This design was run with modified .lib files in place of the original ASAP7 PDK's. Gate delays, capacitances and power were changed (see the excerpt below), so these are not the results of the original ASAP7. The PDK's .lef, .gds and wire RC files are unchanged.

[config.mk]
export PLATFORM = asap7
export DESIGN_NAME = pe_mem_arbiter_flat
export DESIGN_NICKNAME = d
export VERILOG_FILES = /design/src/rtl/pe_arb_pkg.sv /design/src/rtl/pe_mem_arbiter_if.sv /design/src/rtl/pe_mem_arbiter.sv /design/src/flat_wrapper.sv
export SDC_FILE = /design/constraint.sdc
export NUM_CORES = 1
export LEC_CHECK = 0
export ABC_CLOCK_PERIOD_IN_PS = 575
export BUFFER_PORTS_ARGS = -buffer_cell BUFx2_ASAP7_75t_R
export CAP_MARGIN = 20
export CELL_PAD_IN_SITES_DETAIL_PLACEMENT = 1
export CELL_PAD_IN_SITES_GLOBAL_PLACEMENT = 2
export CORE_ASPECT_RATIO = 1.2
export CORE_MARGIN = 1
export CORE_UTILIZATION = 11
export CORNER = TC
export DETAILED_ROUTE_END_ITERATION = 10
export PLACE_DENSITY = 0.9
export SLEW_MARGIN = 10
export SYNTH_ARGS = -nofsm -noshare
export SYNTH_HDL_FRONTEND = slang
export SYNTH_SLANG_ARGS = --single-unit
export TC_NLDM_LIB_FILES = /design/modified/asap7sc7p5t_AO_RVT_TT_nldm_211120.lib /design/modified/asap7sc7p5t_INVBUF_RVT_TT_nldm_220122.lib /design/modified/asap7sc7p5t_OA_RVT_TT_nldm_211120.lib /design/modified/asap7sc7p5t_SIMPLE_RVT_TT_nldm_211120.lib /design/modified/asap7sc7p5t_SEQ_RVT_TT_nldm_220123.lib
[constraint.sdc]
# times in ps, capacitances in fF
create_clock -name clock -period 575 [get_ports clock]
set_input_delay 115 -clock clock [delete_from_list [all_inputs] [get_ports clock]]
set_output_delay 115 -clock clock [all_outputs]
set_load 1 [all_outputs]
[src/rtl/pe_arb_pkg.sv]
// Shared types and defaults for the PE RAM port-B arbiter.
// Owner encoding records who received the most recent grant.
package pe_arb_pkg;

   typedef enum logic [1:0] {
      IDLE    = 2'd0,
      CPU_OWN = 2'd1,
      DMA_OWN = 2'd2
   } owner_t;

   localparam int DEFAULT_MAX_BURST = 8;

endpackage

[src/rtl/pe_mem_arbiter_if.sv]
// Bundle of CPU, DMA and RAM-side signals around the port-B arbiter.
// Signal directions are named from the arbiter's point of view.
interface pe_mem_arbiter_if #(
   parameter int MEMORY_WIDTH = 32,
   parameter int ADDR_WIDTH   = 32
);
   logic                    cpu_req_in;
   logic                    cpu_wb_in;
   logic [ADDR_WIDTH-1:0]   cpu_addr_in;
   logic [MEMORY_WIDTH-1:0] cpu_data_in;
   logic                    cpu_stall_out;
   logic                    cpu_rvalid_out;

   logic                    dma_req_in;
   logic                    dma_wb_in;
   logic [ADDR_WIDTH-1:0]   dma_addr_in;
   logic [MEMORY_WIDTH-1:0] dma_data_in;
   logic                    dma_gnt_out;
   logic                    dma_rvalid_out;

   logic                    mem_enable_out;
   logic                    mem_wb_out;
   logic [ADDR_WIDTH-1:0]   mem_addr_out;
   logic [MEMORY_WIDTH-1:0] mem_data_out;
   logic [MEMORY_WIDTH-1:0] mem_data_in;
   logic [MEMORY_WIDTH-1:0] rdata_out;

   modport slave (
      input  cpu_req_in, cpu_wb_in, cpu_addr_in, cpu_data_in,
      output cpu_stall_out, cpu_rvalid_out,
      input  dma_req_in, dma_wb_in, dma_addr_in, dma_data_in,
      output dma_gnt_out, dma_rvalid_out,
      output mem_enable_out, mem_wb_out, mem_addr_out, mem_data_out,
      input  mem_data_in,
      output rdata_out
   );

   modport master (
      output cpu_req_in, cpu_wb_in, cpu_addr_in, cpu_data_in,
      input  cpu_stall_out, cpu_rvalid_out,
      output dma_req_in, dma_wb_in, dma_addr_in, dma_data_in,
      input  dma_gnt_out, dma_rvalid_out,
      input  mem_enable_out, mem_wb_out, mem_addr_out, mem_data_out,
      output mem_data_in,
      input  rdata_out
   );
endinterface

[src/rtl/pe_mem_arbiter.sv]
// Arbitrates PE RAM port B between the core data bus and a DMA-class requester.
// One grant per cycle, bounded DMA bursts, read data tagged back one cycle later.
module pe_mem_arbiter
   import pe_arb_pkg::*;
#(
   parameter int MAX_BURST = DEFAULT_MAX_BURST
) (
   input logic             clock,
   input logic             reset,
   pe_mem_arbiter_if.slave bus
);

   localparam int                 CNT_W   = $clog2(MAX_BURST + 1);
   localparam logic [CNT_W-1:0]   CNT_MAX = CNT_W'(MAX_BURST);
   localparam logic [CNT_W-1:0]   CNT_ONE = CNT_W'(1);

   owner_t           state_q, state_d;
   logic [CNT_W-1:0] burst_cnt_q, burst_cnt_d;
   logic             cpu_rvalid_q, cpu_rvalid_d;
   logic             dma_rvalid_q, dma_rvalid_d;
   logic             cpu_req_s, dma_req_s;
   logic             cpu_win_s, dma_win_s;

   // Winner selection, next owner/burst/tag state and the RAM-side mux.
   always_comb begin
      cpu_win_s    = 1'b0;
      dma_win_s    = 1'b0;
      state_d      = IDLE;
      burst_cnt_d  = '0;
      cpu_rvalid_d = 1'b0;
      dma_rvalid_d = 1'b0;

      // While the CPU's read data is returning, its still-held request is the
      // completion of that read, not a new access.
      cpu_req_s = bus.cpu_req_in & ~cpu_rvalid_q & ~reset;
      dma_req_s = bus.dma_req_in & ~reset;

      if (cpu_req_s && dma_req_s) begin
         case (state_q)
            CPU_OWN: dma_win_s = 1'b1;
            DMA_OWN: begin
               if (burst_cnt_q < CNT_MAX) begin
                  dma_win_s = 1'b1;
               end else begin
                  cpu_win_s = 1'b1;
               end
            end
            default: cpu_win_s = 1'b1;
         endcase
      end else if (cpu_req_s) begin
         cpu_win_s = 1'b1;
      end else if (dma_req_s) begin
         dma_win_s = 1'b1;
      end else begin
         cpu_win_s = 1'b0;
      end

      if (cpu_win_s) begin
         state_d = CPU_OWN;
      end else if (dma_win_s) begin
         state_d = DMA_OWN;
      end else begin
         state_d = IDLE;
      end

      if (dma_win_s) begin
         if (state_q != DMA_OWN) begin
            burst_cnt_d = CNT_ONE;
         end else if (burst_cnt_q == CNT_MAX) begin
            burst_cnt_d = CNT_MAX;
         end else begin
            burst_cnt_d = burst_cnt_q + CNT_ONE;
         end
      end else begin
         burst_cnt_d = '0;
      end

      cpu_rvalid_d = cpu_win_s & ~bus.cpu_wb_in;
      dma_rvalid_d = dma_win_s & ~bus.dma_wb_in;

      bus.mem_enable_out = cpu_win_s | dma_win_s;
      if (cpu_win_s) begin
         bus.mem_wb_out   = bus.cpu_wb_in;
         bus.mem_addr_out = bus.cpu_addr_in;
         bus.mem_data_out = bus.cpu_data_in;
      end else if (dma_win_s) begin
         bus.mem_wb_out   = bus.dma_wb_in;
         bus.mem_addr_out = bus.dma_addr_in;
         bus.mem_data_out = bus.dma_data_in;
      end else begin
         bus.mem_wb_out   = 1'b0;
         bus.mem_addr_out = '0;
         bus.mem_data_out = '0;
      end

      // A granted CPU read keeps the stall up until its data cycle.
      bus.cpu_stall_out  = cpu_req_s & (~cpu_win_s | ~bus.cpu_wb_in);
      bus.dma_gnt_out    = dma_win_s;
      bus.cpu_rvalid_out = cpu_rvalid_q;
      bus.dma_rvalid_out = dma_rvalid_q;
      bus.rdata_out      = bus.mem_data_in;
   end

   // Owner state, DMA burst counter and read-return tags.
   always_ff @(posedge clock or posedge reset) begin
      if (reset) begin
         state_q      <= IDLE;
         burst_cnt_q  <= '0;
         cpu_rvalid_q <= 1'b0;
         dma_rvalid_q <= 1'b0;
      end else begin
         state_q      <= state_d;
         burst_cnt_q  <= burst_cnt_d;
         cpu_rvalid_q <= cpu_rvalid_d;
         dma_rvalid_q <= dma_rvalid_d;
      end
   end

endmodule
[src/flat_wrapper.sv]
// flat-port wrapper written by rule: the top's interface ports become plain ports
module pe_mem_arbiter_flat import pe_arb_pkg::*;
#(
   parameter int MAX_BURST = DEFAULT_MAX_BURST
)
  (clock, reset, bus_cpu_req_in, bus_cpu_wb_in, bus_cpu_addr_in, bus_cpu_data_in, bus_cpu_stall_out, bus_cpu_rvalid_out, bus_dma_req_in, bus_dma_wb_in, bus_dma_addr_in, bus_dma_data_in, bus_dma_gnt_out, bus_dma_rvalid_out, bus_mem_enable_out, bus_mem_wb_out, bus_mem_addr_out, bus_mem_data_out, bus_mem_data_in, bus_rdata_out);
  pe_mem_arbiter_if bus_i ();
  input logic clock;
  input logic reset;
  input wire logic [$bits(bus_i.cpu_req_in)-1:0] bus_cpu_req_in;
  input wire logic [$bits(bus_i.cpu_wb_in)-1:0] bus_cpu_wb_in;
  input wire logic [$bits(bus_i.cpu_addr_in)-1:0] bus_cpu_addr_in;
  input wire logic [$bits(bus_i.cpu_data_in)-1:0] bus_cpu_data_in;
  output wire logic [$bits(bus_i.cpu_stall_out)-1:0] bus_cpu_stall_out;
  output wire logic [$bits(bus_i.cpu_rvalid_out)-1:0] bus_cpu_rvalid_out;
  input wire logic [$bits(bus_i.dma_req_in)-1:0] bus_dma_req_in;
  input wire logic [$bits(bus_i.dma_wb_in)-1:0] bus_dma_wb_in;
  input wire logic [$bits(bus_i.dma_addr_in)-1:0] bus_dma_addr_in;
  input wire logic [$bits(bus_i.dma_data_in)-1:0] bus_dma_data_in;
  output wire logic [$bits(bus_i.dma_gnt_out)-1:0] bus_dma_gnt_out;
  output wire logic [$bits(bus_i.dma_rvalid_out)-1:0] bus_dma_rvalid_out;
  output wire logic [$bits(bus_i.mem_enable_out)-1:0] bus_mem_enable_out;
  output wire logic [$bits(bus_i.mem_wb_out)-1:0] bus_mem_wb_out;
  output wire logic [$bits(bus_i.mem_addr_out)-1:0] bus_mem_addr_out;
  output wire logic [$bits(bus_i.mem_data_out)-1:0] bus_mem_data_out;
  input wire logic [$bits(bus_i.mem_data_in)-1:0] bus_mem_data_in;
  output wire logic [$bits(bus_i.rdata_out)-1:0] bus_rdata_out;
  assign bus_i.cpu_req_in = bus_cpu_req_in;
  assign bus_i.cpu_wb_in = bus_cpu_wb_in;
  assign bus_i.cpu_addr_in = bus_cpu_addr_in;
  assign bus_i.cpu_data_in = bus_cpu_data_in;
  assign bus_cpu_stall_out = bus_i.cpu_stall_out;
  assign bus_cpu_rvalid_out = bus_i.cpu_rvalid_out;
  assign bus_i.dma_req_in = bus_dma_req_in;
  assign bus_i.dma_wb_in = bus_dma_wb_in;
  assign bus_i.dma_addr_in = bus_dma_addr_in;
  assign bus_i.dma_data_in = bus_dma_data_in;
  assign bus_dma_gnt_out = bus_i.dma_gnt_out;
  assign bus_dma_rvalid_out = bus_i.dma_rvalid_out;
  assign bus_mem_enable_out = bus_i.mem_enable_out;
  assign bus_mem_wb_out = bus_i.mem_wb_out;
  assign bus_mem_addr_out = bus_i.mem_addr_out;
  assign bus_mem_data_out = bus_i.mem_data_out;
  assign bus_i.mem_data_in = bus_mem_data_in;
  assign bus_rdata_out = bus_i.rdata_out;
  pe_mem_arbiter #(.MAX_BURST(MAX_BURST)) u_core (.clock(clock), .reset(reset), .bus(bus_i));
endmodule
[asap7_excerpts/config.mk]
# Excerpt of asap7/config.mk
# The design's config.mk overrides what is set with ?=.
export DONT_USE_CELLS          = *x1p*_ASAP7* *xp*_ASAP7*
export DONT_USE_CELLS          += SDF* ICG*
export IO_PLACER_H             ?= M4
export IO_PLACER_V             ?= M5
export PLACE_DENSITY ?= 0.60
export MIN_ROUTING_LAYER       ?= M2
export MIN_CLK_ROUTING_LAYER   ?= M4
export MAX_ROUTING_LAYER       ?= M7
[asap7_excerpts/tech.lef]
# Excerpt of asap7/lef/asap7_tech_1x_201209.lef
LAYER M1
  TYPE ROUTING ;
  DIRECTION VERTICAL ;
  PITCH 0.036 ;
  WIDTH 0.018 ;
END M1
LAYER M2
  TYPE ROUTING ;
  DIRECTION HORIZONTAL ;
  WIDTH 0.018 ;
  PITCH 0.045 0.036 ;
END M2
LAYER M3
  TYPE ROUTING ;
  DIRECTION VERTICAL ;
  PITCH 0.036 ;
  WIDTH 0.018 ;
END M3
LAYER M4
  TYPE ROUTING ;
  DIRECTION HORIZONTAL ;
  PITCH 0.048 ;
  WIDTH 0.024 ;
END M4
LAYER M5
  TYPE ROUTING ;
  DIRECTION VERTICAL ;
  PITCH 0.048 ;
  WIDTH 0.024 ;
END M5
LAYER M6
  TYPE ROUTING ;
  DIRECTION HORIZONTAL ;
  PITCH 0.064 ;
  WIDTH 0.032 ;
END M6
LAYER M7
  TYPE ROUTING ;
  DIRECTION VERTICAL ;
  PITCH 0.064 ;
  WIDTH 0.032 ;
  TYPE ROUTING ;
  DIRECTION VERTICAL ;
END M7
# Excerpt of asap7/lef/asap7sc7p5t_28_R_1x_220121a.lef
SITE asap7sc7p5t
  CLASS CORE ;
  SIZE 0.054 BY 0.270 ;
END asap7sc7p5t
[asap7_excerpts/setRC.tcl]
# Excerpt of asap7/setRC.tcl
# kohm/um and fF/um, for estimates until the routed wires are extracted.
set_layer_rc -layer M2 -resistance 4.62311E-02 -capacitance 1.84542E-01
set_layer_rc -layer M3 -resistance 3.63251E-02 -capacitance 1.53955E-01
set_layer_rc -layer M4 -resistance 2.03083E-02 -capacitance 1.89434E-01
set_layer_rc -layer M5 -resistance 1.93005E-02 -capacitance 1.71593E-01
set_layer_rc -layer M6 -resistance 1.18619E-02 -capacitance 1.76146E-01
set_layer_rc -layer M7 -resistance 1.25311E-02 -capacitance 1.47030E-01
set_wire_rc -signal -resistance 3.23151E-02 -capacitance 1.73323E-01
set_wire_rc -clock -resistance 5.13971E-02 -capacitance 1.44549E-01
[asap7_excerpts/modified/cells.lib]
/* Modified .lib (not the original ASAP7 values) */
/* Excerpt of the modified library that the flow read. Cells: for some kinds of gate, the type with
   the most instances after synthesis of run 1. It also covers part of the worst setup path after
   synthesis of run 1. Delay tables are given for some arcs of that path, cut to the rows and
   columns near its slews and loads. Of an arc's conditions, only those that set its delay on the
   path are kept. The other tables are samples, cut to their first index points. Units and nominal
   conditions, the same in each file, are given once. Other cells, attributes and tables are
   omitted. */
/* /design/modified/asap7sc7p5t_AO_RVT_TT_nldm_211120.lib (modified) */
library (asap7sc7p5t_AO_RVT_TT_nldm_211120) {
  delay_model : table_lookup;
  capacitive_load_unit (1,ff);
  leakage_power_unit : "1pW";
  time_unit : "1ps";
  voltage_unit : "1V";
  nom_voltage : 0.7;
  lu_table_template (delay_template_7x7_x1) {
    variable_1 : input_net_transition;
    variable_2 : total_output_net_capacitance;
  }
  power_lut_template (power_template_7x7_x1) {
    variable_1 : input_transition_time;
    variable_2 : total_output_net_capacitance;
  }
  cell (AO32x1_ASAP7_75t_R) {
    area : 0.11664;
    leakage_power () {
      value : 105.864;
    }
    pin (Y) {
      direction : output;
      function : "(A1 * A2 * A3) + (B1 * B2)";
      max_capacitance : 46.08;
      timing () {
        related_pin : "B1";
        timing_sense : positive_unate;
        timing_type : combinational;
        when : "(A1 * A2 * !A3 * B2)";
        cell_rise (delay_template_7x7_x1) {
          index_1 ("10, 20");
          index_2 ("0.72, 1.44");
          values ( \
            "38.0601, 44.2335", \
            "42.8888, 49.009" \
          );
        }
      }
      internal_power () {
        related_pin : "B2";
        when : "(!A1 * !A2 * !A3 * B1)";
        rise_power (power_template_7x7_x1) {
          index_1 ("5, 10, 20");
          index_2 ("0.72, 1.44, 2.88");
          values ( \
            "0.0893777, 0.0926193, 0.0959593", \
            "0.0871818, 0.090386, 0.0938104", \
            "0.0838122, 0.0862056, 0.0887365" \
          );
        }
      }
    }
    pin (A1) {
      direction : input;
      capacitance : 0.617951;
      rise_capacitance : 0.613169;
      fall_capacitance : 0.617951;
    }
    pin (A2) {
      direction : input;
      capacitance : 0.512753;
      rise_capacitance : 0.512753;
      fall_capacitance : 0.508214;
    }
    pin (A3) {
      direction : input;
      capacitance : 0.572352;
      rise_capacitance : 0.572352;
      fall_capacitance : 0.567093;
    }
    pin (B1) {
      direction : input;
      capacitance : 0.544953;
      rise_capacitance : 0.544953;
      fall_capacitance : 0.544936;
    }
    pin (B2) {
      direction : input;
      capacitance : 0.493394;
      rise_capacitance : 0.493394;
      fall_capacitance : 0.486433;
    }
  }
}
/* /design/modified/asap7sc7p5t_INVBUF_RVT_TT_nldm_220122.lib (modified) */
library (asap7sc7p5t_INVBUF_RVT_TT_nldm_211120) {
  lu_table_template (delay_template_7x7_x1) {
    variable_1 : input_net_transition;
    variable_2 : total_output_net_capacitance;
  }
  power_lut_template (power_template_7x7_x1) {
    variable_1 : input_transition_time;
    variable_2 : total_output_net_capacitance;
  }
  cell (BUFx2_ASAP7_75t_R) {
    area : 0.0729;
    leakage_power () {
      value : 249.66;
    }
    pin (Y) {
      direction : output;
      function : "A";
      max_capacitance : 92.16;
      internal_power () {
        related_pin : "A";
        rise_power (power_template_7x7_x1) {
          index_1 ("5, 10");
          index_2 ("1.44, 2.88");
          values ( \
            "0.135559, 0.142041", \
            "0.132715, 0.13866" \
          );
        }
      }
    }
    pin (A) {
      direction : input;
      capacitance : 0.566336;
      rise_capacitance : 0.566336;
      fall_capacitance : 0.566284;
    }
  }
  cell (BUFx6f_ASAP7_75t_R) {
    area : 0.1458;
    pin (Y) {
      direction : output;
      function : "A";
      max_capacitance : 184.32;
      timing () {
        related_pin : "A";
        timing_sense : positive_unate;
        timing_type : combinational;
        cell_rise (delay_template_7x7_x1) {
          index_1 ("5, 10, 20, 40");
          index_2 ("2.88, 5.76, 11.52");
          values ( \
            "18.508, 21.5591, 26.9173", \
            "20.6891, 23.7339, 29.0997", \
            "24.8541, 27.8866, 33.2301", \
            "31.135, 34.2603, 39.6625" \
          );
        }
      }
    }
    pin (A) {
      direction : input;
      capacitance : 1.27504;
      rise_capacitance : 1.27379;
      fall_capacitance : 1.27504;
    }
  }
  cell (INVx1_ASAP7_75t_R) {
    area : 0.04374;
    leakage_power () {
      value : 91.5743;
    }
    pin (Y) {
      direction : output;
      function : "!A";
      max_capacitance : 46.08;
      timing () {
        related_pin : "A";
        timing_sense : negative_unate;
        timing_type : combinational;
        cell_rise (delay_template_7x7_x1) {
          index_1 ("5, 10");
          index_2 ("5.76, 11.52");
          values ( \
            "36.1473, 66.5861", \
            "38.5089, 68.9316" \
          );
        }
      }
    }
    pin (A) {
      direction : input;
      capacitance : 0.669522;
      rise_capacitance : 0.669522;
      fall_capacitance : 0.669219;
    }
  }
}
/* /design/modified/asap7sc7p5t_OA_RVT_TT_nldm_211120.lib (modified) */
library (asap7sc7p5t_OA_RVT_TT_nldm_211120) {
  lu_table_template (delay_template_7x7_x1) {
    variable_1 : input_net_transition;
    variable_2 : total_output_net_capacitance;
  }
  cell (OA21x2_ASAP7_75t_R) {
    area : 0.10206;
    leakage_power () {
      value : 220.499;
    }
    pin (Y) {
      direction : output;
      function : "(A1 * B) + (A2 * B)";
      max_capacitance : 92.16;
      timing () {
        related_pin : "B";
        timing_sense : positive_unate;
        timing_type : combinational;
        when : "(A1 * !A2)";
        cell_rise (delay_template_7x7_x1) {
          index_1 ("5, 10, 20");
          index_2 ("2.88, 5.76, 11.52");
          values ( \
            "36.9322, 46.1821, 63.2808", \
            "38.5984, 47.8683, 64.9767", \
            "41.9086, 51.1617, 68.2699" \
          );
        }
      }
    }
    pin (A1) {
      direction : input;
      capacitance : 0.64898;
      rise_capacitance : 0.64016;
      fall_capacitance : 0.64898;
    }
    pin (A2) {
      direction : input;
      capacitance : 0.684322;
      rise_capacitance : 0.683191;
      fall_capacitance : 0.684322;
    }
    pin (B) {
      direction : input;
      capacitance : 0.670005;
      rise_capacitance : 0.670005;
      fall_capacitance : 0.66118;
    }
  }
}
/* /design/modified/asap7sc7p5t_SIMPLE_RVT_TT_nldm_211120.lib (modified) */
library (asap7sc7p5t_SIMPLE_RVT_TT_nldm_211120) {
  lu_table_template (delay_template_7x7_x1) {
    variable_1 : input_net_transition;
    variable_2 : total_output_net_capacitance;
  }
  cell (AND2x2_ASAP7_75t_R) {
    area : 0.08748;
    leakage_power () {
      value : 262.125;
    }
    pin (Y) {
      direction : output;
      function : "(A * B)";
      max_capacitance : 92.16;
      timing () {
        related_pin : "A";
        timing_sense : positive_unate;
        timing_type : combinational;
        cell_rise (delay_template_7x7_x1) {
          index_1 ("80, 160");
          index_2 ("1.44, 2.88");
          values ( \
            "34.7912, 38.8765", \
            "42.6067, 46.8738" \
          );
        }
      }
    }
    pin (A) {
      direction : input;
      capacitance : 0.44466;
      rise_capacitance : 0.44466;
      fall_capacitance : 0.432495;
    }
    pin (B) {
      direction : input;
      capacitance : 0.484216;
      rise_capacitance : 0.483943;
      fall_capacitance : 0.484216;
    }
  }
  cell (NAND2x1_ASAP7_75t_R) {
    area : 0.08748;
    leakage_power () {
      value : 81.1996;
    }
    pin (Y) {
      direction : output;
      function : "(!A) + (!B)";
      max_capacitance : 46.08;
      timing () {
        related_pin : "A";
        timing_sense : negative_unate;
        timing_type : combinational;
        cell_rise (delay_template_7x7_x1) {
          index_1 ("5, 10, 20");
          index_2 ("0.72, 1.44, 2.88");
          values ( \
            "14.6317, 18.8112, 26.9631", \
            "17.0504, 21.3671, 29.4918", \
            "22.2085, 26.4438, 34.6692" \
          );
        }
      }
    }
    pin (A) {
      direction : input;
      capacitance : 1.21793;
      rise_capacitance : 1.21793;
      fall_capacitance : 1.17338;
    }
    pin (B) {
      direction : input;
      capacitance : 1.21811;
      rise_capacitance : 1.21628;
      fall_capacitance : 1.21811;
    }
  }
  cell (NOR2x1_ASAP7_75t_R) {
    area : 0.08748;
    leakage_power () {
      value : 155.099;
    }
    pin (Y) {
      direction : output;
      function : "(!A * !B)";
      max_capacitance : 46.08;
      timing () {
        related_pin : "A";
        timing_sense : negative_unate;
        timing_type : combinational;
        cell_rise (delay_template_7x7_x1) {
          index_1 ("5, 10, 20");
          index_2 ("0.72, 1.44");
          values ( \
            "15.0038, 19.5394", \
            "17.4345, 22.0059", \
            "21.2938, 26.3806" \
          );
        }
      }
    }
    pin (A) {
      direction : input;
      capacitance : 1.09148;
      rise_capacitance : 1.05048;
      fall_capacitance : 1.09148;
    }
    pin (B) {
      direction : input;
      capacitance : 1.10873;
      rise_capacitance : 1.10873;
      fall_capacitance : 1.10603;
    }
  }
  cell (OR2x2_ASAP7_75t_R) {
    area : 0.08748;
    leakage_power () {
      value : 153.19;
    }
    pin (Y) {
      direction : output;
      function : "(A) + (B)";
      max_capacitance : 92.16;
      timing () {
        related_pin : "A";
        timing_sense : positive_unate;
        timing_type : combinational;
        cell_rise (delay_template_7x7_x1) {
          index_1 ("5, 10");
          index_2 ("1.44, 2.88");
          values ( \
            "18.5032, 21.8771", \
            "20.2675, 23.6573" \
          );
        }
      }
    }
    pin (A) {
      direction : input;
      capacitance : 0.450978;
      rise_capacitance : 0.440958;
      fall_capacitance : 0.450978;
    }
    pin (B) {
      direction : input;
      capacitance : 0.46348;
      rise_capacitance : 0.46348;
      fall_capacitance : 0.462408;
    }
  }
  cell (TIEHIx1_ASAP7_75t_R) {
    area : 0.04374;
    leakage_power () {
      value : 1.06097;
    }
    pin (H) {
      direction : output;
      function : "1";
    }
  }
  cell (XOR2x2_ASAP7_75t_R) {
    area : 0.16038;
    leakage_power () {
      value : 323.048;
    }
    pin (Y) {
      direction : output;
      function : "(A * !B) + (!A * B)";
      max_capacitance : 92.16;
      timing () {
        related_pin : "A";
        timing_sense : positive_unate;
        timing_type : combinational;
        when : "!B";
        cell_rise (delay_template_7x7_x1) {
          index_1 ("5, 10");
          index_2 ("1.44, 2.88, 5.76");
          values ( \
            "42.1071, 49.2483, 61.4871", \
            "44.3122, 51.4485, 63.6871" \
          );
        }
      }
    }
    pin (A) {
      direction : input;
      capacitance : 1.08659;
      rise_capacitance : 0.990193;
      fall_capacitance : 1.08659;
    }
    pin (B) {
      direction : input;
      capacitance : 1.147;
      rise_capacitance : 1.147;
      fall_capacitance : 1.13792;
    }
  }
}
/* /design/modified/asap7sc7p5t_SEQ_RVT_TT_nldm_220123.lib (modified) */
library (asap7sc7p5t_SEQ_RVT_TT_nldm_220123) {
  lu_table_template (delay_template_7x7) {
    variable_1 : input_net_transition;
    variable_2 : total_output_net_capacitance;
  }
  power_lut_template (passive_power_template_7x1) {
    variable_1 : input_transition_time;
  }
  cell (DFFASRHQNx1_ASAP7_75t_R) {
    area : 0.37908;
    leakage_power () {
      value : 481.887;
    }
    pin (QN) {
      direction : output;
      function : "IQN";
      max_capacitance : 46.08;
      timing () {
        related_pin : "CLK";
        timing_sense : non_unate;
        timing_type : rising_edge;
        cell_rise (delay_template_7x7) {
          index_1 ("5, 10");
          index_2 ("0.72, 1.44, 2.88");
          values ( \
            "89.7505, 98.827, 113.753", \
            "92.7687, 101.842, 116.778" \
          );
        }
      }
    }
    pin (CLK) {
      direction : input;
      capacitance : 0.564737;
      rise_capacitance : 0.564737;
      fall_capacitance : 0.562537;
      internal_power () {
        when : "(!D * !RESETN * !SETN * !QN)";
        rise_power (passive_power_template_7x1) {
          index_1 ("5, 10, 20");
          values ( \
            "0.250993, 0.248262, 0.243674" \
          );
        }
      }
    }
    pin (D) {
      direction : input;
      capacitance : 0.685248;
      rise_capacitance : 0.685248;
      fall_capacitance : 0.681681;
    }
    pin (RESETN) {
      direction : input;
      capacitance : 0.902544;
      rise_capacitance : 0.902544;
      fall_capacitance : 0.899535;
    }
    pin (SETN) {
      direction : input;
      capacitance : 1.31693;
      rise_capacitance : 1.31423;
      fall_capacitance : 1.31693;
    }
    ff (IQN,IQNN) {
      clear : "!SETN";
      clocked_on : "CLK";
      next_state : "!D";
      preset : "!RESETN";
    }
  }
}
Results with the modified .lib:
; Yosys cells after proc, flatten, opt, wreduce, memory -nomap -nowiden
; Cells that the tools add are included.
[classes]
add_sub_neg = 1
n_lt_le_gt_ge = 1
n_eq_ne = 4
mux = 20
n_bitwise = 13
n_reduce_logical = 1
[ops]
columns = operator, count
row1 = 32-bit 2-to-1 mux, 4
row2 = 4-bit 2-to-1 mux, 3
row3 = 1-bit 2-to-1 mux, 9
row4 = 1-bit AND, 6
row5 = 1-bit inverter, 5
row6 = 4-bit by 1-bit adder with 4-bit output (second input constant), 1
row7 = 4-bit equality test (second input constant), 1
row8 = 4-bit < comparator (second input constant), 1
row9 = 2-bit 2-to-1 mux, 2
row10 = 1-bit case mux with 2 select lines, 2
row11 = 2-bit by 1-bit equality test with 1-bit output (second input constant), 1
row12 = 2-bit equality test (second input constant), 1
row13 = 2-bit inequality test (second input constant), 1
row14 = 1-bit OR, 2
row15 = 1-bit logical AND, 1
[totals]
ff_bits = 8
input_bits = 166
word_cells = 44

; Depth between registers and ports, before layout
; Gate-level depths: netlist of run 1.
[logic_depth]
depth_word = 8
ltp_mapped = 6
depth_no_buf = 4

; Worst setup path before layout of run 1
; No wires, ideal clock.
[synth_path]
kind = input to output
from = input reset
to = output bus_mem_data_out[10]
arrival_ps = 345.2
required_time_ps = 460.0
slack_ps = 114.8
cell_stages = 6
path_cell_list = INVx1 -> AND2x2 -> OA21x2 -> BUFx6f -> BUFx6f -> AO32x1
[synth_via]
elab_chain_cells = 7
elab_cells_between_ends = 11
classes_between = 7 x mux / 3 x bitwise / 1 x reduce/logical
[synth_rtl]
columns = item, line
row1 = "start, declared", flat_wrapper.sv:9  ; input logic reset;
row2 = 1-bit inverter *, "pe_mem_arbiter.sv:35, pe_mem_arbiter.sv:36"
row3 = 1-bit AND, pe_mem_arbiter.sv:36  ; dma_req_s = bus.dma_req_in & ~reset;
row4 = 1-bit 2-to-1 mux, pe_mem_arbiter.sv:52  ; end else if (dma_req_s) begin
row5 = 1-bit 2-to-1 mux, pe_mem_arbiter.sv:50  ; end else if (cpu_req_s) begin
row6 = 1-bit 2-to-1 mux, pe_mem_arbiter.sv:38  ; if (cpu_req_s && dma_req_s) begin
row7 = 32-bit 2-to-1 mux, pe_mem_arbiter.sv:86  ; end else if (dma_win_s) begin
row8 = 32-bit 2-to-1 mux *, pe_mem_arbiter.sv:82  ; if (cpu_win_s) begin
row9 = "end, declared", flat_wrapper.sv:25  ; output wire logic [$bits(bus_i.mem_data_out)-1:0] bus_mem_data_out;
; Mark *: on every way between the ends. The rest lies on a longest branch, timed or not.

; Worst setup path in the final report of run 1
[layout_path]
from = register u_core.cpu_rvalid_q, in the netlist u_core.bus.cpu_rvalid_out
to = output bus_mem_data_out[10]
[layout_via]
elab_chain_cells = 7
elab_cells_between_ends = 10
classes_between = 6 x mux / 3 x bitwise / 1 x reduce/logical
[layout_rtl]
columns = item, line
row1 = "start, declared", pe_mem_arbiter.sv:19  ; logic cpu_rvalid_q, cpu_rvalid_d;
row2 = "start signal, assigned", pe_mem_arbiter.sv:114  ; cpu_rvalid_q <= cpu_rvalid_d;
row3 = 1-bit inverter *, pe_mem_arbiter.sv:35  ; cpu_req_s = bus.cpu_req_in & ~cpu_rvalid_q & ~reset;
row4 = 1-bit AND * (2 in a row), pe_mem_arbiter.sv:35
row5 = 1-bit 2-to-1 mux / 1-bit logical AND (equally long branches), "pe_mem_arbiter.sv:50, pe_mem_arbiter.sv:38"
row6 = 1-bit 2-to-1 mux, pe_mem_arbiter.sv:38
row7 = 32-bit 2-to-1 mux, pe_mem_arbiter.sv:86
row8 = 32-bit 2-to-1 mux *, pe_mem_arbiter.sv:82
; Marked as above.

; The excerpt's cells in the synthesized netlist of run 1
[synth_cells_by_type]
columns = cell, count, area_um2
row1 = AO32x1, 65, 7.582
row2 = BUFx2, 47, 3.426
row3 = INVx1, 9, 0.394
row4 = DFFASRHQNx1, 8, 3.033
row5 = AND2x2, 5, 0.437
row6 = BUFx6f, 3, 0.437
row7 = OA21x2, 3, 0.306
row8 = XOR2x2, 2, 0.321
row9 = NAND2x1, 2, 0.175
row10 = OR2x2, 2, 0.175
row11 = NOR2x1, 1, 0.087
row12 = TIEHIx1, 1, 0.044
row13 = types not in the excerpt (8), 13, 1.283
row14 = all cells, 161, 17.700

; Cell delays on the worst setup path before layout of run 1
; No wires, ideal clock.
[synth_path_start]
kind = input to output
input_arrival_ps = 115.0
[synth_arcs]
columns = cell, arc, edges, input_transition_ps, fanout, output_load_fF, arc_delay_ps
row1 = INVx1, A to Y, fall to rise, 0.0, 9, 7.67, 43.9
row2 = AND2x2, A to Y, rise to rise, 92.4, 5, 2.55, 39.2
row3 = OA21x2, B to Y, rise to rise, 19.5, 5, 3.64, 44.2
row4 = BUFx6f, A to Y, rise to rise, 31.6, 10, 6.91, 32.6
row5 = BUFx6f, A to Y, rise to rise, 18.9, 10, 5.45, 27.1
row6 = AO32x1, B1 to Y, rise to rise, 15.7, 1, 1.00, 43.2
[synth_capture]
arrival_ps = 345.2
required_time_ps = 460.0
slack_ps = 114.8

Results with the modified .lib:
==> metrics.md, run 1 <==
| Metric | Value |
|---|---|
| Gr usage total | `5.030%` |
| Final hold vios | `0` |
| Final period utilization | `98.65%` |
| Critical path endpoint category | `primary output` |
| Crit path kind | `reg -> out` |
| Router iterations before antenna repair | `4` |
| DP Area | `32.32 um2` |
| Reg2reg start | `u_core.bus.cpu_rvalid_out` |
| Cell count after synthesis | `161` |
| Warnings from Yosys | `1` |
| Final Slew Violations | `0` |
| Sequential Power Share | `14.7%` |
| Clock latency on the worst-skew pair | `60 ps` |
| Power share of the clock group | `19.3%` |
| Hold Crit Class | `in -> async` |
| Via count | `2709` |
| Power Total | `70.81 uW` |
| DP HPWL | `804.7 um` |
| Synth Cell Area | `17.70 um2` |
| Critical-path maximum fanout | `38` |
| #FFs+latches synth | `8` |
| CTS Root Cell | `BUFx4` |
| Htree depth | `1` |
| CP arrival | `452 ps` |
| Sequential share of the synthesized area | `17.13%` |
| Mean Syn Cell Area | `0.1099 um2` |
| Port Buffers | `203` |
| CTS max path bufs | `2` |
| Row Count | `51` |
| RR Endpoint | `u_core.burst_cnt_q[0]` |
| RSZ-0062 raised after global routing | `yes` |
| Int Pwr | `41.41 uW` |
| CP max stage cell | `DFFASRHQNx1` |
| Switch Pwr | `29.36 uW` |
| Clock transition at path regs | `17 ps` |
| Leak | `43.19 nW` |
| Pin count of the biggest net entering global routing | `39` |
| Max Freq | `1.763 GHz` |
| Initial Util | `11.18%` |
| Layout cell share with drive strength beyond 1 | `68.69%` |
| WP data required | `460 ps` |
| R2R Setup Slk | `225 ps` |
| Nets@finish | `497` |
| PwrDens | `2155 nW/um2` |
| Slew @ Worst Pin | `112.6 ps` |
| ANT nets after route | `0` |
| Detailed-route DRC error count | `0` |
| Switching share of power | `41.46%` |
| Number of diodes | `0` |
| Most frequent cells in the layout | `203 x BUFx2, 65 x AO32x1, 9 x INVx1, 8 x DFFASRHQNx1, 8 x TIEHIx1` |
| CTS buffer count | `3` |
| DIE HEIGHT | `15.90 um` |
| CTS tree | `done` |
| Core area | `158.4 um2` |
| Design area | `32.86 um2` |
| Worst setup SP type | `flip-flop` |
| Reg2reg path depth | `5` |
| Combinational power share | `66.0%` |
| Max-Cap Viols | `0` |
| Grt ovf | `0` |
| Area delta synth->final | `85.67%` |
| Total negative slack | `0 ps` |
| 1st-iter DRT viols | `95` |
| Worst-path cell chain | `NAND2x1 -> AO21x1 -> OA21x2 -> BUFx10 -> AO32x1 -> BUFx2` |
| Headroom to the max-slew limit | `64.80%` |
| First-pass GRT wire length | `1390 um` |
| WL final | `968 um` |
| Vias in the first global route | `2734` |
| Number of I/O pins | `268` |
| Worst VDD drop | `0.3697 mV` |
| Die area | `215.8 um2` |
| Setup Viol. Count Final | `0` |
| Run status | `complete, no violations` |
| Commonest non-fill, non-tap cell in the layout | `BUFx2` |
| Clock Sinks | `8` |
| Layout Cells excl Fill | `431` |
| Skew final | `1.750 ps` |
| Critical path's largest stage delay | `113 ps` |
| Vias/cell | `6.285` |
| Horiz. Die Dim | `13.58 um` |
| WL/cell | `2.246 um` |
| Cell count after placement | `427` |
| Gpl congestion | `0.6226` |
| Post-synth cell types | `20` |
| Tmin final | `567.2 ps` |
through the flow:
step / setup WS (ps) / hold WS, ps / util (%)
6_report: 7.777 / 73.23 / 20.75
5_1_grt: -8.956 / 74.56 / 20.75
4_1_cts: 0.8117 / 70.03 / 20.62
3_5_place_dp: 46.87 / 135.9 / 20.41
3_3_place_gp: 50.49 / 134.5 / 20.41
2_1_floorplan: 114.8 / 100.7 / -
area by class of cell:
cell class                      instances  area [um2]
Fill cell                             859       125.5
Timing Repair Buffer                  211       15.70
Sequential cell                         8       3.033
Clock buffer                            3      0.3062
Inverter                                9      0.3937
Tie cell                                8      0.3499
Tap cell                              102       2.974
Multi-Input combinational cell         90       10.10
cells in the mapped netlist (all sizes together):
cell	n	area [um2]
INV	9	0.3937
AO32	65	7.582
AND5	1	0.1166
AND4	2	0.2041
AND2	5	0.4374
OA21	3	0.3062
XOR2	2	0.3208
AO21	1	0.08748
AOI21	1	0.1166
TIEHI	1	0.04374
OR2	2	0.1750
DFFASRHQN	8	3.033
BUF	53	4.126
AND3	2	0.1750
OAI21	2	0.2333
OR3	1	0.08748
NOR2	1	0.08748
NAND2	2	0.1750
cell families (layout without fill, tap and decap cells):
group,Yosys count,after routing,synth area share (%)
and+or+nand+nor,16,16,8.237
DFF,8,8,17.13
AOI/OAI and AO/OA,72,72,47.03
buffers and inverters,62,223,25.54
other,1,8,0.2471
xor gates and xnor gates,2,2,1.812
registers in the layout, summed over array words and instances, names as in the netlist:
| register | count |
|---|---|
| u_core.state_q | 2 |
| u_core.burst_cnt_q | 4 |
| u_core.bus.cpu_rvalid_out | 1 |
| u_core.bus.dma_rvalid_out | 1 |
power by group through the flow:
stage               sequential (mW)  combinational, mW  clock [mW]
finish                       0.0104             0.0467      0.0137
global route                 0.0105             0.0492      0.0146
CTS                          0.0104             0.0464      0.0138
detailed placement           0.0107             0.0463           0
global placement             0.0107             0.0457           0
floorplan                    0.0106             0.0255           0
how the worst max path moves through the flow:
stage                                   start                   end  slack, ps  cells past startpoint
detailed placement             bus_cpu_req_in   bus_mem_data_out[0]         47                      7
floorplan                               reset  bus_mem_data_out[10]        115                      6
CTS                 u_core.bus.cpu_rvalid_out   bus_mem_data_out[0]        0.8                      6
global placement               bus_cpu_req_in  bus_mem_addr_out[28]         50                      7
global route        u_core.bus.cpu_rvalid_out  bus_mem_data_out[10]         -9                      6
finish              u_core.bus.cpu_rvalid_out  bus_mem_data_out[10]          8                      6
what timing repair did:
item / in CTS / in global routing
setup endpoints to repair: 31 / 60
hold endpoints to repair: 0 / 0
hold buffers: 0 / 0
resized for setup: 1 / 5
setup buffers: 0 / 1
pin swaps: 0 / 5
worst max-delay path: cells and delay by family (launching register included):
| kind | cells | cell delay, ps |
|---|---|---|
| AOI/OAI and AO/OA | 3 | 164 |
| DFF | 1 | 113 |
| buffers and inverters | 2 | 71 |
| and+or+nand+nor | 1 | 28 |
routing by layer:
metal / vias to the layer above / track usage (%) / wire length [um]
M4: 116 / 3.907 / 191
M5: 12 / 2.275 / 77
M6: 0 / 0.2411 / 1
M1: 960 / - / -
M3: 305 / 9.375 / 399
M7: - / 0 / 0
M2: 1316 / 9.179 / 297
Note: power is estimated with default switching activity, not from simulation.
==> run 2: changes to the inputs <==
==> constraint.sdc (replaced) <==
# times in ps, capacitances in fF
create_clock -name clock -period 575 [get_ports clock]
set_input_delay 57.5 -clock clock [delete_from_list [all_inputs] [get_ports clock]]
set_output_delay 57.5 -clock clock [all_outputs]
set_load 1 [all_outputs]
Results with the modified .lib:
==> metrics.md, run 2 (same netlist as run 1, synthesis figures left out) <==
| Metric | Value |
|---|---|
| Max reg flops | `4 (unchanged)` |
| Die area | `215.8 um2 (unchanged)` |
| Biggest register | `u_core.burst_cnt_q` |
| 1st-iter DRT viols | `98 (+3.2%)` |
| Post-cts gate resize count | `0 (-1)` |
| Detailed-route DRC error count | `0 (unchanged)` |
| Post-CTS repair timing setup buffer count | `0 (unchanged)` |
| RSZ-0062 raised after global routing | `no` |
| Nets@finish | `495 (-0.40%)` |
| Gpl congestion | `0.6011 (-3.5%)` |
| CTS Hold Bufs | `0 (unchanged)` |
| Worst VDD drop | `0.3271 mV (-12%)` |
| Max Freq | `1.865 GHz (+5.8%)` |
| Biggest regs | `u_core.burst_cnt_q x4, u_core.state_q x2` |
| Critical path endpoint category | `primary output` |
| Hold Crit Class | `in -> async` |
| DIE HEIGHT | `15.90 um (unchanged)` |
| Clock latency on the worst-skew pair | `60 ps (about the same)` |
| WL final | `950 um (-1.9%)` |
| First-pass GRT wire length | `1390 um (unchanged)` |
| DP HPWL | `803.1 um (-0.20%)` |
| Grt ovf | `0 (unchanged)` |
| CTS buffer count | `3 (unchanged)` |
| Port Buffers | `203 (unchanged)` |
| Final Slew Violations | `0 (unchanged)` |
| Htree depth | `1 (unchanged)` |
| Area delta synth->final | `83.53%` |
| Vias in the first global route | `2694 (-1.5%)` |
| Commonest non-fill, non-tap cell in the layout | `BUFx2` |
| DRT M2 WL | `308 um (+3.7%)` |
| ANT nets after route | `0 (unchanged)` |
| Worst setup SP type | `flip-flop` |
| Clock transition at path regs | `17 ps (about the same)` |
| Max-Cap Viols | `0 (unchanged)` |
| Number of diodes | `0 (unchanged)` |
| Final WS setup | `38.82 ps (+31.05 ps)` |
| Most frequent cells in the layout | `203 x BUFx2, 65 x AO32x1, 9 x INVx1, 8 x DFFASRHQNx1, 8 x TIEHIx1` |
| Gr usage total | `4.975% (-0.055 points)` |
| Core area | `158.4 um2 (unchanged)` |
| Vias/cell | `6.166 (-1.9%)` |
| WL/cell | `2.214 um (-1.4%)` |
| Critical-path maximum fanout | `37 (-2.6%)` |
| Initial Util | `11.18% (unchanged)` |
| Row Count | `51 (unchanged)` |
| Crit path kind | `reg -> out` |
| Router iterations before antenna repair | `4 (unchanged)` |
| Final period utilization | `93.25% (-5.4 points)` |
| CTS Root Cell | `BUFx4` |
| DR WL M4 | `178 um (-6.8%)` |
| CTS max path bufs | `2 (unchanged)` |
| WHS | `4.492 ps (-68.73 ps)` |
| Setup Viol. Count Final | `0 (unchanged)` |
| Slew @ Worst Pin | `121.2 ps (+8.592 ps)` |
| Skew final | `1.701 ps (-0.04937 ps)` |
| Fillers | `859 (unchanged)` |
| Horiz. Die Dim | `13.58 um (unchanged)` |
| Run status | `complete, no violations` |
| M3 routed WL | `390 um (-2.3%)` |
| Headroom to the max-slew limit | `62.12% (-2.7 points)` |
| Leak | `41.93 nW (-2.9%)` |
| CP arrival | `479 ps (+26 ps)` |
| Via count | `2645 (-2.4%)` |
| Total negative slack | `0 ps (unchanged)` |
| Final hold vios | `0 (unchanged)` |
| Dpl ws | `115.4 ps (+68.52 ps)` |
| Pin count of the biggest net entering global routing | `39 (unchanged)` |
| CTS tree | `done` |
| Tmin final | `536.2 ps (-31.05 ps)` |
| Layout cell share with drive strength beyond 1 | `68.50% (-0.19 points)` |
| Clock Sinks | `8 (unchanged)` |
| WP data required | `518 ps (+57 ps)` |
| PwrDens | `2153 nW/um2 (about the same)` |
| Number of I/O pins | `268 (unchanged)` |
run 2: critical path: stages, from the launching register on:
cell	delay (ps)
DFFASRHQNx1	115
NAND2x1	45
AO21x1	42
OA21x2	40
BUFx3	61
AO32x1	72
BUFx2	30
run 2: layout make-up:
type	count	area [um2]	share of cell area (%)
well taps	102	2.974	9.156
clock buffers	3	0.3062	0.9426
repair buffers	209	15.32	47.17
multi-input cells	90	10.10	31.10
flip-flops and latches	8	3.033	9.336
tie cells	8	0.3499	1.077
inverters	9	0.3937	1.212
run 2: path summary, 6_finish.rpt:
| path | start | to | slack, ps | cells after the start |
|---|---|---|---|---|
| min in group clock | bus_dma_wb_in | u_core.bus.dma_rvalid_out | 20 | 3 |
| hold / removal | reset | u_core.state_q[1] | 4 | 2 |
| setup / recovery | u_core.bus.cpu_rvalid_out | bus_mem_data_out[8] | 39 | 6 |
| setup reg to reg | u_core.bus.cpu_rvalid_out | u_core.burst_cnt_q[0] | 196 | 5 |
| max in group asynchronous | reset | u_core.burst_cnt_q[2] | 537 | 2 |
| hold reg to reg | u_core.state_q[0] | u_core.burst_cnt_q[1] | 136 | 2 |
run 2: stage by stage:
| stage | total power, mW | instances | cell area [um2] | utilization [%] |
|---|---|---|---|---|
| floorplan | 0.03616 | 168 | 18.01 | - |
| global placement | 0.05614 | 426 | 32.18 | 20.32 |
| detailed placement | 0.05683 | 426 | 32.18 | 20.32 |
| CTS | 0.07051 | 429 | 32.48 | 20.51 |
| global route | 0.07337 | 429 | 32.48 | 20.51 |
| finish | 0.06994 | 429 | 32.48 | 20.51 |
run 2: where the power goes:
group | switching, mW | internal [mW] | total [mW] | leakage [nW]
sequential | 0.000509 | 0.00993 | 0.0104 | 1.97
clock | 0.00627 | 0.00727 | 0.0135 | 0.655
combinational | 0.0223 | 0.0236 | 0.0460 | 39.3
run 2: layer usage:
metal | up-vias | global-route usage, % | part of all wire, %
M5 | 12 | 2.023 | 7.5
M7 | - | 0 | 0
M2 | 1266 | 9.088 | 32
M6 | 0 | 0.2411 | 0.11
M1 | 956 | - | -
M4 | 120 | 4.113 | 19
M3 | 291 | 9.246 | 41
==> run 3: changes to the inputs <==
Settings changed: CTS_BUF_LIST from default to BUFx8_ASAP7_75t_R BUFx16f_ASAP7_75t_R.
Results with the modified .lib:
==> metrics.md, run 3 (same netlist as run 1, synthesis figures left out) <==
| Metric | Value |
|---|---|
| Run status | `complete, no violations` |
| Worst setup SP type | `flip-flop` |
| CTS Hold Bufs | `0 (unchanged)` |
| Layout cell share with drive strength beyond 1 | `68.50% (unchanged)` |
| Vias in the first global route | `2692 (-0.074%)` |
| Number of I/O pins | `268 (unchanged)` |
| Router iterations before antenna repair | `4 (unchanged)` |
| Setup Viol. Count Final | `0 (unchanged)` |
| PwrDens | `2358 nW/um2 (+9.5%)` |
| Sequential Power Share | `13.6% (-1.3 points)` |
| Commonest non-fill, non-tap cell in the layout | `BUFx2` |
| First-pass GRT wire length | `1377 um (-0.94%)` |
| Critical-path maximum fanout | `32 (-14%)` |
| Final WS setup | `48.28 ps (+9.457 ps)` |
| Crit path kind | `reg -> out` |
| Detailed-route DRC error count | `0 (unchanged)` |
| DIE HEIGHT | `15.90 um (unchanged)` |
| Clock latency on the worst-skew pair | `54 ps (-6 ps)` |
| Gpl congestion | `0.6011 (unchanged)` |
| Final period utilization | `91.60% (-1.6 points)` |
| Power share of the clock group | `26.8% (+7.4 points)` |
| Switching share of power | `38.55% (-3.0 points)` |
| Pin count of the biggest net entering global routing | `39 (unchanged)` |
| WL final | `944 um (-0.63%)` |
| Skew final | `1.047 ps (-0.6531 ps)` |
| Biggest regs | `u_core.burst_cnt_q x4, u_core.state_q x2` |
| Total negative slack | `0 ps (unchanged)` |
| Max-Cap Viols | `0 (unchanged)` |
| WHS | `13.23 ps (+8.736 ps)` |
| CTS max path bufs | `2 (unchanged)` |
| Hold Crit Class | `in -> async` |
| Horiz. Die Dim | `13.58 um (unchanged)` |
| Post-cts gate resize count | `0 (unchanged)` |
| Vias/cell | `6.110 (-0.91%)` |
| Area delta synth->final | `84.76%` |
| Power Total | `77.11 uW (+10%)` |
| Grt ovf | `0 (unchanged)` |
| Slew @ Worst Pin | `119.8 ps (-1.431 ps)` |
| Die area | `215.8 um2 (unchanged)` |
| RSZ-0062 raised after global routing | `no` |
| CTS Root Cell | `BUFx8` |
| Via count | `2621 (-0.91%)` |
| ANT nets after route | `0 (unchanged)` |
| 1st-iter DRT viols | `92 (-6.1%)` |
| WP data required | `518 ps (about the same)` |
| Tmin final | `526.7 ps (-9.457 ps)` |
| Reg2reg start | `u_core.bus.cpu_rvalid_out` |
| DP Area | `32.18 um2 (unchanged)` |
| Post-CTS repair timing setup buffer count | `0 (unchanged)` |
| Nets@finish | `495 (unchanged)` |
| Max Freq | `1.899 GHz (+1.8%)` |
| DP HPWL | `803.1 um (unchanged)` |
| Core area | `158.4 um2 (unchanged)` |
| Port Buffers | `203 (unchanged)` |
| Design area | `32.70 um2 (+0.67%)` |
| M3 routed WL | `380 um (-2.6%)` |
| CTS buffer count | `3 (unchanged)` |
| Clock transition at path regs | `13 ps (-4 ps)` |
| Initial Util | `11.18% (unchanged)` |
| DR WL M4 | `173 um (-2.8%)` |
| CP Launch Point | `u_core.bus.cpu_rvalid_out` |
| Dpl ws | `115.4 ps (unchanged)` |
| CP arrival | `469 ps (-9 ps)` |
| Final Slew Violations | `0 (unchanged)` |
| Gr usage total | `4.909% (-0.066 points)` |
| Critical path endpoint category | `primary output` |
| Fillers | `859 (unchanged)` |
| DRT M2 WL | `313 um (+1.6%)` |
| CTS tree | `done` |
| Final hold vios | `0 (unchanged)` |
| Row Count | `51 (unchanged)` |
| Combinational power share | `59.6% (-6.1 points)` |
| Switch Pwr | `29.73 uW (+2.4%)` |
| Number of diodes | `0 (unchanged)` |
| Leak | `42.58 nW (+1.6%)` |
| Headroom to the max-slew limit | `62.56% (+0.45 points)` |
| WL/cell | `2.200 um (-0.63%)` |
| Htree depth | `1 (unchanged)` |
| Biggest register | `u_core.burst_cnt_q` |
| Clock Sinks | `8 (unchanged)` |
| Worst VDD drop | `0.4297 mV (+31%)` |
| Top sig layer | `M6` |
| Int Pwr | `47.34 uW (+16%)` |
| Max reg flops | `4 (unchanged)` |
| Most frequent cells in the layout | `203 x BUFx2, 65 x AO32x1, 9 x INVx1, 8 x DFFASRHQNx1, 8 x TIEHIx1` |
[run 3: metal layers]
layer	GRT usage [%]	up-vias
M1	-	956
M2	8.935	1260
M3	9.246	275
M4	4.001	118
M5	1.925	12
M6	0.2411	0
M7	0	-
[run 3: power groups by stage]
stage	registers, mW	logic (mW)	clock network [mW]
after floorplan	0.0106	0.0255	0
after global placement	0.0107	0.0455	0
after detailed placement	0.0107	0.0461	0
after CTS	0.0105	0.0463	0.0208
after global routing	0.0105	0.0485	0.0214
final	0.0105	0.0460	0.0207
[run 3: worst paths after layout]
| kind | to | cells past startpoint | slack [ps] |
|---|---|---|---|
| min in group clock | u_core.bus.dma_rvalid_out | 3 | 28 |
| min reg2reg | u_core.burst_cnt_q[1] | 2 | 137 |
| min | u_core.state_q[1] | 2 | 13 |
| max reg2reg | u_core.burst_cnt_q[0] | 5 | 197 |
| max | bus_mem_addr_out[29] | 6 | 48 |
| max in group asynchronous | u_core.burst_cnt_q[3] | 2 | 529 |
[run 3: area by class of cell]
class / instances / area (um2) / share of cell area, %
Tie cell: 8 / 0.3499 / 1.070
Clock buffer: 3 / 0.5249 / 1.605
Inverter: 9 / 0.3937 / 1.204
Sequential cell: 8 / 3.033 / 9.273
Tap cell: 102 / 2.974 / 9.095
Timing Repair Buffer: 209 / 15.32 / 46.86
Multi-Input combinational cell: 90 / 10.10 / 30.90
[run 3: per-stage QoR]
| stage | cells | utilization (%) |
|---|---|---|
| after floorplan | 168 | - |
| after global placement | 426 | 20.32 |
| after detailed placement | 426 | 20.32 |
| after CTS | 429 | 20.65 |
| after global routing | 429 | 20.65 |
| final | 429 | 20.65 |
[run 3: worst max-delay path, stage by stage, from the launching register on]
cell	delay, ps
DFFASRHQNx1	113
NAND2x1	45
AO21x1	42
OA21x2	40
BUFx3	52
AO32x1	74
BUFx2	31
